===== src/rtl/answer_entry_if.sv =====
// ---------------------------------------------------------------------------
// answer_entry_if
// Bundles the signals between the game controller / keypad scanner side and
// the answer_entry block.
//   master modport (game controller + scanner side):
//     drives  state, key_valid, key_digit, expected
//     reads   value, digit_count, busy, result_valid, correct, timed_out
//   slave modport (answer_entry):
//     the mirror image of master.
// Parameter VAL_W sets the width of the entered and expected values.
// ---------------------------------------------------------------------------
interface answer_entry_if #(
  parameter int VAL_W = 10
);
  logic [3:0]       state;
  logic             key_valid;
  logic [3:0]       key_digit;
  logic [VAL_W-1:0] expected;
  logic [VAL_W-1:0] value;
  logic [2:0]       digit_count;
  logic             busy;
  logic             result_valid;
  logic             correct;
  logic             timed_out;

  modport master (
    output state, key_valid, key_digit, expected,
    input  value, digit_count, busy, result_valid, correct, timed_out
  );

  modport slave (
    input  state, key_valid, key_digit, expected,
    output value, digit_count, busy, result_valid, correct, timed_out
  );
endinterface


===== src/rtl/answer_entry.sv =====
// ---------------------------------------------------------------------------
// answer_entry
// Assembles the player's multi-digit answer from keypad digit events while the
// game is in its answer-entry state, then compares it against the expected
// answer and reports a one-cycle verdict pulse.
//
// Ports:
//   clk  in   system clock, all logic on posedge
//   rst  in   synchronous active-high reset
//   bus  slave modport of answer_entry_if:
//        state/key_valid/key_digit/expected in,
//        value/digit_count/busy/result_valid/correct/timed_out out
//
// Parameters:
//   MAX_DIGITS   digits accepted before auto-submit (1..4)
//   VAL_W        value width, must hold 10^MAX_DIGITS-1
//   ENTRY_STATE  game state value that enables entry
//   TIMEOUT_CYC  idle cycles before a forced submit (TIMEOUT_EN only)
//
// Build option:
//   TIMEOUT_EN   when defined, an idle counter forces a submit after
//                TIMEOUT_CYC cycles without a key event; otherwise timed_out
//                is tied low and entry waits indefinitely.
// ---------------------------------------------------------------------------
module answer_entry #(
  parameter int MAX_DIGITS  = 3,
  parameter int VAL_W       = 10,
  parameter int ENTRY_STATE = 4,
  parameter int TIMEOUT_CYC = 500
) (
  input  logic          clk,
  input  logic          rst,
  answer_entry_if.slave bus
);

  typedef enum logic [1:0] {
    IDLE    = 2'd0,
    COLLECT = 2'd1,
    CHECK   = 2'd2,
    DONE    = 2'd3
  } fsm_t;

  fsm_t             fsm;
  logic             key_valid_q;
  logic [VAL_W-1:0] value;
  logic [2:0]       digit_count;
  logic             busy;
  logic             result_valid;
  logic             correct;

  logic             key_evt;
  logic             in_entry;
  logic             is_digit;
  logic             is_enter;
  logic [VAL_W-1:0] next_value;
  logic [2:0]       next_count;
  logic             count_full;

  // A held key produces exactly one event: only the rising edge of key_valid.
  assign key_evt    = bus.key_valid & ~key_valid_q;
  assign in_entry   = (bus.state == 4'(ENTRY_STATE));
  assign is_digit   = (bus.key_digit <= 4'd9);
  assign is_enter   = (bus.key_digit == 4'd10);
  // Decimal shift-in; the parameter rule on VAL_W guarantees no overflow.
  assign next_value = (value * VAL_W'(10)) + VAL_W'(bus.key_digit);
  assign next_count = digit_count + 3'd1;
  assign count_full = (next_count == 3'(MAX_DIGITS));

`ifdef TIMEOUT_EN
  localparam int TW = $clog2(TIMEOUT_CYC + 1);
  logic [TW-1:0] idle_cnt;
  logic          timed_out;
  logic          idle_expire;

  // Fires on the TIMEOUT_CYC-th consecutive idle cycle in COLLECT.
  assign idle_expire = (idle_cnt == TW'(TIMEOUT_CYC - 1));
  assign bus.timed_out = timed_out;
`else
  assign bus.timed_out = 1'b0;
`endif

  // Entry FSM with all outputs registered; abort outranks key events and
  // reset outranks everything.
  always_ff @(posedge clk) begin
    if (rst) begin
      fsm          <= IDLE;
      key_valid_q  <= 1'b0;
      value        <= '0;
      digit_count  <= 3'd0;
      busy         <= 1'b0;
      result_valid <= 1'b0;
      correct      <= 1'b0;
`ifdef TIMEOUT_EN
      idle_cnt     <= '0;
      timed_out    <= 1'b0;
`endif
    end else begin
      key_valid_q  <= bus.key_valid;
      result_valid <= 1'b0;
      case (fsm)
        IDLE: begin
          // value/correct from the previous answer stay visible until here.
          if (in_entry) begin
            fsm         <= COLLECT;
            busy        <= 1'b1;
            value       <= '0;
            digit_count <= 3'd0;
            correct     <= 1'b0;
`ifdef TIMEOUT_EN
            idle_cnt    <= '0;
            timed_out   <= 1'b0;
`endif
          end
        end
        COLLECT: begin
          if (!in_entry) begin
            fsm         <= IDLE;
            busy        <= 1'b0;
            value       <= '0;
            digit_count <= 3'd0;
          end else if (key_evt) begin
`ifdef TIMEOUT_EN
            idle_cnt <= '0;
`endif
            if (is_digit) begin
              value       <= next_value;
              digit_count <= next_count;
              if (count_full) begin
                fsm  <= CHECK;
                busy <= 1'b0;
              end
            end else if (is_enter && (digit_count != 3'd0)) begin
              fsm  <= CHECK;
              busy <= 1'b0;
            end
            // codes 11..15 and an empty enter are ignored
          end else begin
`ifdef TIMEOUT_EN
            if (idle_expire) begin
              fsm       <= CHECK;
              busy      <= 1'b0;
              timed_out <= 1'b1;
            end else begin
              idle_cnt <= idle_cnt + TW'(1);
            end
`endif
          end
        end
        CHECK: begin
          // expected is only looked at here.
          correct      <= (value == bus.expected);
          result_valid <= 1'b1;
          fsm          <= DONE;
        end
        DONE: begin
          if (!in_entry) begin
            fsm <= IDLE;
          end
        end
        default: begin
          fsm  <= IDLE;
          busy <= 1'b0;
        end
      endcase
    end
  end

  assign bus.value        = value;
  assign bus.digit_count  = digit_count;
  assign bus.busy         = busy;
  assign bus.result_valid = result_valid;
  assign bus.correct      = correct;

endmodule


===== src/flat_wrapper.sv =====
// flat-port wrapper written by rule: the top's interface ports become plain ports
module answer_entry_flat 
#(
  parameter int MAX_DIGITS  = 3,
  parameter int VAL_W       = 10,
  parameter int ENTRY_STATE = 4,
  parameter int TIMEOUT_CYC = 500
)
  (clk, rst, bus_state, bus_key_valid, bus_key_digit, bus_expected, bus_value, bus_digit_count, bus_busy, bus_result_valid, bus_correct, bus_timed_out);
  answer_entry_if #(.VAL_W(VAL_W)) bus_i ();
  input  logic clk;
  input  logic rst;
  input wire logic [$bits(bus_i.state)-1:0] bus_state;
  input wire logic [$bits(bus_i.key_valid)-1:0] bus_key_valid;
  input wire logic [$bits(bus_i.key_digit)-1:0] bus_key_digit;
  input wire logic [$bits(bus_i.expected)-1:0] bus_expected;
  output wire logic [$bits(bus_i.value)-1:0] bus_value;
  output wire logic [$bits(bus_i.digit_count)-1:0] bus_digit_count;
  output wire logic [$bits(bus_i.busy)-1:0] bus_busy;
  output wire logic [$bits(bus_i.result_valid)-1:0] bus_result_valid;
  output wire logic [$bits(bus_i.correct)-1:0] bus_correct;
  output wire logic [$bits(bus_i.timed_out)-1:0] bus_timed_out;
  assign bus_i.state = bus_state;
  assign bus_i.key_valid = bus_key_valid;
  assign bus_i.key_digit = bus_key_digit;
  assign bus_i.expected = bus_expected;
  assign bus_value = bus_i.value;
  assign bus_digit_count = bus_i.digit_count;
  assign bus_busy = bus_i.busy;
  assign bus_result_valid = bus_i.result_valid;
  assign bus_correct = bus_i.correct;
  assign bus_timed_out = bus_i.timed_out;
  answer_entry #(.MAX_DIGITS(MAX_DIGITS), .VAL_W(VAL_W), .ENTRY_STATE(ENTRY_STATE), .TIMEOUT_CYC(TIMEOUT_CYC)) u_core (.clk(clk), .rst(rst), .bus(bus_i));
endmodule

===== config.mk =====
export PLATFORM = asap7
export DESIGN_NAME = answer_entry_flat
export DESIGN_NICKNAME = d
export VERILOG_FILES = /design/src/rtl/answer_entry_if.sv /design/src/rtl/answer_entry.sv /design/src/flat_wrapper.sv
export SDC_FILE = /design/constraint.sdc
export NUM_CORES = 1
export LEC_CHECK = 0
export ABC_AREA = 0
export BUFFER_PORTS_ARGS = -buffer_cell BUFx4_ASAP7_75t_R
export CELL_PAD_IN_SITES_DETAIL_PLACEMENT = 0
export CELL_PAD_IN_SITES_GLOBAL_PLACEMENT = 1
export CORE_UTILIZATION = 43
export CORNER = TC
export CTS_CLUSTER_DIAMETER = 8
export CTS_CLUSTER_SIZE = 16
export DETAILED_ROUTE_END_ITERATION = 16
export PLACE_DENSITY = 0.8
export REMOVE_ABC_BUFFERS = 1
export SETUP_SLACK_MARGIN = 50.0
export SLEW_MARGIN = 20
export SYNTH_ARGS = -nofsm -noshare
export SYNTH_HDL_FRONTEND = slang
export SYNTH_SLANG_ARGS = --single-unit

===== constraint.sdc =====
# times in ps, capacitances in fF
create_clock -name clk -period 440 [get_ports clk]
set_clock_uncertainty 15 [all_clocks]
set_input_delay 88 -clock clk [delete_from_list [all_inputs] [get_ports clk]]
set_output_delay 88 -clock clk [all_outputs]
set_load 2 [all_outputs]

### Yosys cells after proc, flatten, opt, wreduce, memory -nomap -nowiden

Cells that the tools add are included.

* $add $sub $neg: 2
* multipliers: 1
* magnitude comparators: 1
* equality and inequality tests: 13
* multiplexer cells: 28
* bitwise gates (word level): 2
* reduce and logical (&&, ||, !) cells: 9

Operators by type and width (count)
* $mux 10: 4
* $pmux 10 s2: 1
* $mux 2: 7
* $mux 3: 4
* $add 10x4->10: 1
* $eq 10x10->1: 1
* $mul 10x3->9 const B: 1
* $reduce_and 5->1: 2
* $mux 1: 8
* $ne 4x4->1 const B: 2
* $pmux 2 s4: 1
* $pmux 3 s2: 1
* $eq 2x2->1 const B: 2
* $eq 4x3->1 const B: 1
* $eq 4x4->1 const B: 1
* $le 4x4->1 const B: 1
* $pmux 1 s2: 2
* $reduce_and 4->1: 1
* $reduce_bool 2->1: 2
* $add 3x1->3 const B: 1
* $eq 3x2->1 const B: 1
* $ne 3x2->1 const B: 1
* $ne 3x3->1 const B: 1
* $reduce_bool 3->1: 1
* other kinds (8): 8

* register bits after elaboration: 19
* input bits: 21
* output and inout bits: 17
* logic and storage cells: 63

### Depth between registers and ports, before layout

Gate-level depths: netlist of the first run.

* word-level depth: 7
* mapped depth: 12
* mapped depth without buffers: 11

### Least setup slack after synthesis of the first run

OpenSTA, ideal clock, no wires.

* path kind: reg2reg
* start point: register u_core.value[6], in the netlist u_core.bus.value[6]
* end point: register u_core.value[9], in the netlist u_core.bus.value[9]
* setup time: 20.3 ps
* arrival: 372.3 ps
* required time: 404.7 ps
* path slack: 32.4 ps
* cell stages (with the launch flop): 10
* path buffers: 1
* period minus slack after synthesis: 407.6 ps
* cell sequence: DFFHQNx1 BUFx2 INVx1 FAx1 NOR2x1 AO221x1 AND4x1 OA21x2 XNOR2x1 AO32x2

* longest elaborated chain between the ends: 6

Ends and longest elaborated chain
* start, declared: line answer_entry.sv:45 `logic [VAL_W-1:0] value;`
* start signal, assigned: line answer_entry.sv:126 `value <= next_value;`
* $mul 10x3->9: line answer_entry.sv:65 `assign next_value = (value * VAL_W'(10)) + VAL_W'(bus.key_digit);`
* $add 10x4->10: line answer_entry.sv:65
* $mux 10: line answer_entry.sv:125 `if (is_digit) begin`
* $mux 10: line answer_entry.sv:121 `end else if (key_evt) begin`
* $mux 10: line answer_entry.sv:116 `if (!in_entry) begin`
* $pmux 10 s2: line answer_entry.sv:100 `case (fsm)`

No other way between the ends. The select of a mux whose other input is x is not followed.
A chain may end at the register's enable or synchronous reset.

### Worst setup path after layout of the first run

* start point: register u_core.value[3], in the netlist u_core.bus.value[3]
* end point: register u_core.value[9], in the netlist u_core.bus.value[9]

Same word-level chain as after synthesis.

==> summary.md, run 1 <==
| Metric | Value |
|---|---|
| Status | `complete, no violations` |
| CTS tree | `built` |
| Vias in the first global route | `1,658` |
| Nets | `253` |
| CP arrival | `400 ps` |
| Starting Density | `45.5%` |
| Worst Hold Class | `in -> reg` |
| Post-Syn Area | `23.3 um2` |
| Critical path class | `reg -> reg` |
| Final hold slack | `39.7 ps` |
| Cell Count, Final, Fillers Out | `279` |
| Routed length per instance | `1.58 um` |
| CP Launch Point | `u_core.bus.value[3]$_SDFFE_PP0P_` |
| Crit-path slowest cell | `DFFHQNx2` |
| Max incr delay on CP | `82 ps` |
| CTS HTree Levels | `1` |
| Pin count of the biggest net entering global routing | `17` |
| Std cell rows | `26` |
| CP required | `463 ps` |
| # setup viols final | `0` |
| I/O Pins | `38` |
| Avg Inst Size Synth | `0.126 um2` |
| Clock-pin slew on the worst setup and hold paths | `37 ps` |
| GRT Overall Usage | `6.41%` |
| Minimum clock period | `377 ps` |
| Global-route wire length before repair | `734 um` |
| Layout area overhead | `24.9%` |
| Core Area | `51.2 um2` |
| First DRT Iteration DRCs | `38` |
| Max Slew Vio Count | `0` |
| Max-Slew Margin vs Limit | `68.7%` |
| Synth Register Bits | `19` |
| Crit path max fanout | `6` |
| Area leader, netlist | `DFFHQNx1` |
| Synth Flop Type | `DFFHQNx1` |
| Final wirelength | `442 um` |
| PD cells | `3460 nW/um2` |
| CTS Hold Bufs | `0` |
| CP endpoint kind | `flip-flop` |
| Syn. warnings | `1` |
| Antenna viol nets, final | `0` |
| Max Fclk | `2650 MHz` |
| Asr flop ratio synth | `0%` |
| PnR worst setup slack | `63.2 ps` |
| CTS Sinks | `19` |
| Skew-Pair Late Insertion Delay | `47 ps` |
| RSZ-0062 raised after global routing | `no` |
| Maximum VDD drop | `1.07 mV` |
| Clock Path Buffers | `2` |
| Ranking of synthesized cells by area | `DFFHQNx1, XOR2x2, XNOR2x2` |
| Family with the most delay on the worst path | `flip-flops` |
| Setup crit start kind | `flip-flop` |
| Leak | `30.6 nW` |
| DR pass1 iterations | `2` |
| Mapped Cells | `184` |
| Port bufs | `36` |
| Total gr overflow | `0` |
| Worst slew pin tran | `100 ps` |
| Number of library cell types mapped by synthesis | `38` |
| Share of the synthesized area in the top cell type | `23.8%` |
| Diodes inserted | `0` |
| Final number of hold-violating endpoints | `0` |
| Root Buffer | `BUFx2` |
| Dpl hpwl | `370 um` |
| Sequential fraction of the synthesis area | `23.8%` |
| Worst hold start | `rst` |
| CTS Buf Count | `3` |
| Commonest non-fill, non-tap cells in the layout | `BUFx4, INVx1, DFFHQNx1, XOR2x2, AND2x2` |
| Most common cell after layout, fill and taps aside | `BUFx4` |
| Die Height | `9.36 um` |
| Setup TNS | `0 ps` |
| Max_cap viols | `0` |
| Die area | `87.5 um2` |
| # DRC | `0` |
| CP Buf/Inv Count | `1` |
| Tcrit/Tclk final | `85.6%` |
| Vias | `1,680` |
| Dpl cells | `270` |
| Share of cells above drive strength 1 | `48.0%` |
| Gpl congestion | `0.517` |
| Die width | `9.36 um` |
| Reg-to-Reg Start | `u_core.bus.value[3]$_SDFFE_PP0P_` |
| CP Cell Sequence | `NOR2x1 -> FAx1 -> BUFx3 -> OR2x2 -> AO211x2 -> AND4x1 -> OA21x2 -> XNOR2x1 -> AO32x2` |
| Avg Vias per Cell | `6.02` |
| Setup WS pre-CTS | `44.7 ps` |
==> cell usage after synthesis (all sizes together) (4+ instances only) <==
master   n
MAJ      4
BUF      8
AO22     6
DFFHQN  19
NOR2     8
OR3      6
OR4      4
XOR2    15
INV     27
FA       4
AND3     6
XNOR2   14
NAND2    7
AND2    12
AOI21    4
AO21     8
OR2      8
OA21     4
==> registers in the layout (all words and copies together), names as in the netlist <==
register,flops
u_core.fsm,2
u_core.key_valid_q,1
u_core.bus.result_valid,1
u_core.bus.busy,1
u_core.bus.digit_count,3
u_core.bus.correct,1
u_core.bus.value,10
==> metrics by stage <==
stage	total power, mW	area, um2	util (%)
floorplan	0.0621	22.5	-
global route	0.103	29.1	56.8
finish	0.101	29.1	56.8
global placement	0.0690	28.2	55.1
CTS	0.101	28.7	56.1
detailed placement	0.0691	28.2	55.1
==> path summary, 6_finish.rpt <==
path | end | slack, ps | depth (start not counted)
setup / recovery | u_core.bus.value[9]$_SDFFE_PP0P_ | 63 | 9
hold / removal | u_core.bus.digit_count[1]$_SDFFE_PP0P_ | 40 | 2
setup reg to reg | u_core.bus.value[9]$_SDFFE_PP0P_ | 63 | 9
hold reg to reg | u_core.bus.digit_count[1]$_SDFFE_PP0P_ | 55 | 2
==> worst register-to-register path, delay by kind of cell, from the launching register on <==
| kind | cells | stage delay [ps] |
|---|---|---|
| xor gates and xnor gates | 1 | 21 |
| AOI/OAI and AO/OA | 3 | 80 |
| and+or+nand+nor | 3 | 80 |
| DFF | 1 | 82 |
| buffers and inverters | 1 | 32 |
| adders and majority gates | 1 | 58 |
==> metal layers <==
layer	track usage (%)	wire (um)	vias up	part of all wire, %
M1	-	-	675	-
M6	0	0	0	0
M3	12.5	204	89	46
M7	0	0	-	0
M4	2.11	41	20	9.3
M5	2.50	19	0	4.3
M2	14.2	176	896	40
==> kinds of logic (layout without fill, tap and decap cells) <==
logic type	count (synthesis)	count (layout)	synth area share (%)
adder cells (fa/ha/maj)	8	8	5.76
buffers and inverters	35	78	8.65
other	1	1	0.188
flip-flops	19	19	23.8
XOR/XNOR	29	29	20.4
AO/OA/AOI/OAI	35	35	18.7
AND/OR/NAND/NOR	57	57	22.5
==> area by class of cell <==
cell class	count	area, um2
timing repair buffer	47	4.64
inverter	27	1.21
multi-input combinational	129	15.7
tap	52	1.52
fill	287	22.1
clock buffer	4	0.423
sequential	19	5.55
tie	1	0.0437
==> report_power, final <==
part | switching (mW) | internal (mW) | leakage [nW]
Combinational | 0.00588 | 0.00888 | 25.8
Sequential | 0.000656 | 0.0513 | 4.22
Clock | 0.0172 | 0.0166 | 0.512
==> repair_timing <==
action	in CTS	in global routing
setup buffers	1	4
resized for setup	1	0
endpoints found under the setup margin	1	1
pin swaps	0	3
No activity file was read; power rests on OpenSTA's default activity.
==> run 2, diff against run 1 <==
CORE_UTILIZATION = 36   (was 43)
PLACE_DENSITY = 0.68   (was 0.8)
SLEW_MARGIN = default   (was 20)
==> run 2 against run 1 <==
Critical path depth rose by 1; die area increased by 15%; design area fell by 0.45%; wire length rose by 1.4%; worst setup slack improved by 2.4 ps; total power decreased by 7.7%; fmax is 0.65% higher; register-to-register slack better by 2 ps; largest cell class unchanged; combinational power hardly changed; sequential share of layout area up 0.087 points; non-clock buffer count decreased by 2; global-route usage shrank 0.79 points.
==> summary.md, run 2 (synthesis gave the netlist of run 1 again) <==
| Metric | Value |
|---|---|
| CTS Buf Count | `3` |
| Worst slew pin tran | `106 ps` |
| Largest Register | `u_core.bus.value` |
| RSZ-0062 raised after global routing | `no` |
| Maximum VDD drop | `0.932 mV` |
| Antenna viol nets, final | `0` |
| FF/Latch Area | `5.55 um2` |
| Max Slew Vio Count | `0` |
| CP required | `475 ps` |
| Logic gate share of total power | `16.0%` |
| Status | `complete, no violations` |
| Leak | `29.9 nW` |
| Most common cell after layout, fill and taps aside | `BUFx4` |
| Net Switching | `0.0233 mW` |
| Vias in the first global route | `1,644` |
| CP arrival | `409 ps` |
| Global-route wire length before repair | `727 um` |
| Max reg flops | `10` |
| Worst Hold Class | `in -> reg` |
| CTS tree | `built` |
| I/O Pins | `38` |
| DR pass1 iterations | `3` |
| Starting Density | `37.2%` |
| Port bufs | `36` |
| M2 WL | `195 um` |
| Core Area | `62.6 um2` |
| DR WL M4 | `26 um` |
| Sw Ratio | `25.1%` |
| Setup crit start kind | `flip-flop` |
| First DRT Iteration DRCs | `16` |
| Family with the most delay on the worst path | `flip-flops` |
| Post-DP Area | `28.4 um2` |
| Pin count of the biggest net entering global routing | `17` |
| Nets | `251` |
| Final number of hold-violating endpoints | `0` |
| Fill cells | `363` |
| Die area | `101 um2` |
| Diodes inserted | `0` |
| Tcrit/Tclk final | `85.1%` |
| CP Cell Sequence | `FAx1 -> NAND2x1 -> FAx1 -> INVx1 -> OR5x1 -> INVx1 -> AO21x1 -> XNOR2x2 -> XNOR2x1 -> AO32x2` |
| CP endpoint kind | `flip-flop` |
| # setup viols final | `0` |
| Clock Path Buffers | `2` |
| Routed length per instance | `1.58 um` |
| Minimum clock period | `374 ps` |
| Post-route design area | `28.9 um2` |
| Total power | `0.0928 mW` |
| Share of cells above drive strength 1 | `47.6%` |
| Die width | `10.0 um` |
| PD cells | `3210 nW/um2` |
| # DRC | `0` |
| Dpl hpwl | `367 um` |
| Multi-input gate area | `15.7 um2` |
| Gpl congestion | `0.522` |
| Seq pwr share | `56.0%` |
| Std cell rows | `29` |
| Avg Vias per Cell | `5.84` |
| Internal power | `0.0695 mW` |
| Max_cap viols | `0` |
| Total gr overflow | `0` |
| Largest registers | `u_core.bus.value (10), u_core.bus.digit_count (3), u_core.fsm (2)` |
| Final wirelength | `448 um` |
| Layout area overhead | `24.3%` |
| Clk pwr share | `28.0%` |
| Setup TNS | `0 ps` |
| Crit-path slowest cell | `DFFHQNx2` |
| M3 wire len | `204 um` |
| Critical path class | `reg -> reg` |
| Die Height | `10.0 um` |
| Max-Slew Margin vs Limit | `67.0%` |
| Clock-pin slew on the worst setup and hold paths | `35 ps` |
| CP Buf/Inv Count | `2` |
| Max Fclk | `2670 MHz` |
| GRT Overall Usage | `5.62%` |
| CTS Sinks | `19` |
| Final hold slack | `41.1 ps` |
| Max incr delay on CP | `84 ps` |
| Crit path max fanout | `6` |
| Skew-Pair Late Insertion Delay | `47 ps` |
| Max layer used | `M5` |
| CTS HTree Levels | `1` |
| Commonest non-fill, non-tap cells in the layout | `BUFx4, INVx1, DFFHQNx1, XOR2x2, AND2x2` |
| Root Buffer | `BUFx2` |
| Vias | `1,653` |
==> run 2: cell types whose count changed in the layout (fill, tap and decap cells not counted), sizes merged <==
cell / change
BUF: -2
==> run 2: through the flow <==
| stage | worst slack [ps] | instances | utilization (%) |
|---|---|---|---|
| 2_1_floorplan | 22.3 | 176 | - |
| 3_3_place_gp | 49.7 | 276 | 45.3 |
| 3_5_place_dp | 47.0 | 276 | 45.3 |
| 4_1_cts | 56.6 | 282 | 46.1 |
| 5_1_grt | 48.9 | 283 | 46.2 |
| 6_report | 65.6 | 283 | 46.2 |
==> run 2: final cells by class <==
type | instances | area share, %
Clock buffer | 4 | 1.01
Inverter | 27 | 4.18
Multi-Input combinational cell | 129 | 54.2
Sequential cell | 19 | 19.2
Tap cell | 58 | 5.85
Tie cell | 1 | 0.151
Timing Repair Buffer | 45 | 15.4
==> run 2: final timing paths <==
kind	start	endpoint	slack, ps	cells past startpoint
min reg2reg	u_core.bus.digit_count[1]$_SDFFE_PP0P_	u_core.bus.digit_count[1]$_SDFFE_PP0P_	55	2
max	u_core.bus.value[3]$_SDFFE_PP0P_	u_core.bus.value[9]$_SDFFE_PP0P_	66	10
min	rst	u_core.bus.digit_count[1]$_SDFFE_PP0P_	41	2
max reg2reg	u_core.bus.value[3]$_SDFFE_PP0P_	u_core.bus.value[9]$_SDFFE_PP0P_	66	10
==> run 2: repair_timing <==
item / CTS / global route
hold buffers: 0 / 0
resized for setup: 1 / 0
endpoints found under the setup margin: 1 / 1
setup buffers: 2 / 1
pin swaps: 0 / 1
==> run 2: metal layers <==
| metal | GRT usage (%) | vias to the layer above |
|---|---|---|
| M1 | - | 671 |
| M2 | 12.7 | 901 |
| M3 | 11.0 | 60 |
| M4 | 1.67 | 21 |
| M5 | 1.91 | 0 |
| M6 | 0 | 0 |
| M7 | 0 | - |
==> run 2: power groups by stage <==
| stage | sequential [mW] | clock, mW | combinational [mW] |
|---|---|---|---|
| after floorplan | 0.0542 | 0 | 0.00784 |
| after global placement | 0.0543 | 0 | 0.0149 |
| after detailed placement | 0.0543 | 0 | 0.0149 |
| after CTS | 0.0520 | 0.0263 | 0.0149 |
| after global routing | 0.0520 | 0.0275 | 0.0155 |
| final | 0.0520 | 0.0260 | 0.0148 |
==> run 3, diff against run 2 <==
CORE_ASPECT_RATIO = 1.1   (was default)
==> run 3 against run 2 <==
Combinational power about the same; worst hold slack got worse by 1.4 ps; fmax decreased by 0.88%; wire length is 3.3% higher; utilization rose by 0.82 points; critical endpoint unchanged; largest power group unchanged.
==> summary.md, run 3 (synthesis gave the netlist of run 1 again) <==
| Metric | Value |
|---|---|
| Worst Hold Class | `in -> reg` |
| Setup WS pre-CTS | `42.4 ps` |
| CP required | `461 ps` |
| Max Fclk | `2650 MHz` |
| Status | `complete, no violations` |
| CTS Sinks | `19` |
| Max-Slew Margin vs Limit | `66.4%` |
| Starting Density | `37.7%` |
| Setup TNS | `0 ps` |
| Layout area overhead | `24.7%` |
| CTS Buf Count | `3` |
| # setup viols final | `0` |
| RSZ-0062 raised after global routing | `no` |
| Worst hold start | `rst` |
| Critical path class | `reg -> reg` |
| Diodes inserted | `0` |
| Final number of hold-violating endpoints | `0` |
| Die width | `9.67 um` |
| Hold path depth | `2` |
| Die area | `101 um2` |
| Multi-input gate area | `15.7 um2` |
| Core Area | `61.7 um2` |
| Max reg flops | `10` |
| FF/Latch Area | `5.57 um2` |
| Worst R2R End | `u_core.bus.value[9]$_SDFFE_PP0P_` |
| Tcrit/Tclk final | `85.9%` |
| Worst slew pin tran | `108 ps` |
| Max Slew Vio Count | `0` |
| Setup crit start kind | `flip-flop` |
| Std cell rows | `30` |
| Largest Register | `u_core.bus.value` |
| CP arrival | `399 ps` |
| Final wirelength | `463 um` |
| Antenna viol nets, final | `0` |
| Pin count of the biggest net entering global routing | `17` |
| PnR worst setup slack | `62.2 ps` |
| CTS Hold Bufs | `0` |
| Vias | `1,685` |
| DR pass1 iterations | `3` |
| Avg Vias per Cell | `5.91` |
| Dpl cells | `277` |
| Skew-Pair Late Insertion Delay | `48 ps` |
| Gpl congestion | `0.528` |
| CTS HTree Levels | `1` |
| PD cells | `3230 nW/um2` |
| Largest registers | `u_core.bus.value (10), u_core.bus.digit_count (3), u_core.fsm (2)` |
| CTS tree | `built` |
| CP endpoint kind | `flip-flop` |
| Dpl hpwl | `373 um` |
| R2R setup slack | `62 ps` |
| # DRC | `0` |
| Commonest non-fill, non-tap cells in the layout | `BUFx4, INVx1, DFFHQNx1, XOR2x2, AND2x2` |
| Minimum clock period | `378 ps` |
| Total gr overflow | `0` |
| Fill cells | `334` |
| GRT Overall Usage | `5.77%` |
| Root Buffer | `BUFx2` |
| Max_cap viols | `0` |
| Crit path max fanout | `3` |
| First DRT Iteration DRCs | `55` |
| Vias in the first global route | `1,652` |
| Routed length per instance | `1.62 um` |
| Nets | `251` |
| Most common cell after layout, fill and taps aside | `BUFx4` |
| FF-to-FF path depth | `11` |
| Total power | `0.0936 mW` |
| Share of cells above drive strength 1 | `48.4%` |
| Port bufs | `36` |
| Die Height | `10.4 um` |
| Clock Path Buffers | `2` |
| Hold EP | `u_core.bus.digit_count[1]$_SDFFE_PP0P_` |
| Global-route wire length before repair | `744 um` |
| Final hold slack | `39.7 ps` |
| Clock-pin slew on the worst setup and hold paths | `37 ps` |
| Maximum VDD drop | `0.885 mV` |
| Reg-to-Reg Start | `u_core.bus.value[0]$_SDFFE_PP0P_` |
| Leak | `30.0 nW` |
| I/O Pins | `38` |
| Cell Count, Final, Fillers Out | `285` |
## run 3: final cells by class
type / instances / area share, %
multi-input cells: 129 / 54.1
flip-flops and latches: 19 / 19.2
repair buffers: 45 / 15.4
well taps: 60 / 6.03
inverters: 27 / 4.17
clock buffers: 4 / 1.01
tie cells: 1 / 0.151
## run 3: metrics by stage
stage          instance area, um2  utilization, %
6_report                     29.0            47.0
3_5_place_dp                 28.3            45.9
3_3_place_gp                 28.3            45.9
5_1_grt                      29.0            47.0
4_1_cts                      28.8            46.7
2_1_floorplan                22.5               -
## run 3: how the worst max path moves through the flow
stage                                                 from                                to  slack [ps]  cells past startpoint
after floorplan           u_core.bus.value[4]$_SDFFE_PP0P_  u_core.bus.value[9]$_SDFFE_PP0P_          22                      8
after global placement    u_core.bus.value[3]$_SDFFE_PP0P_  u_core.bus.value[9]$_SDFFE_PP0P_          46                     10
after detailed placement  u_core.bus.value[3]$_SDFFE_PP0P_  u_core.bus.value[9]$_SDFFE_PP0P_          42                     10
after CTS                 u_core.bus.value[3]$_SDFFE_PP0P_  u_core.bus.value[9]$_SDFFE_PP0P_          52                     10
after global routing      u_core.bus.value[0]$_SDFFE_PP0P_  u_core.bus.value[9]$_SDFFE_PP0P_          53                     11
final                     u_core.bus.value[0]$_SDFFE_PP0P_  u_core.bus.value[9]$_SDFFE_PP0P_          62                     11
## run 3: what timing repair did
item                       in CTS  in global routing
resized for setup               1                  2
pin swaps                       0                  1
cloned                          0                  0
setup endpoints to repair       1                  1
setup buffers                   2                  2
## run 3: report_power, final
part           internal [mW]  leakage (nW)  switching (mW)  total [mW]
sequential            0.0513          4.28        0.000654      0.0520
combinational        0.00888          25.5         0.00598      0.0149
clock                0.00931         0.273          0.0175      0.0268
total                 0.0695          30.0          0.0241      0.0936
## run 3: per-layer routing
layer / part of all wire [%] / GRT usage [%] / routed length, um
M6: 0 / 0 / 0
M2: 41 / 13.1 / 189
M4: 7.6 / 1.60 / 35
M5: 4.3 / 2.42 / 20
M7: 0 / 0 / 0
M3: 47 / 11.1 / 218
## run 3: critical path, cell delays in order, from the launching register on
cell	delay [ps]
DFFHQNx1	64
BUFx3	26
INVx1	15
AND2x2	24
FAx1	23
INVx1	18
MAJx2	33
AND3x2	36
AND3x1	34
OA21x2	27
XNOR2x1	21
AO32x2	29
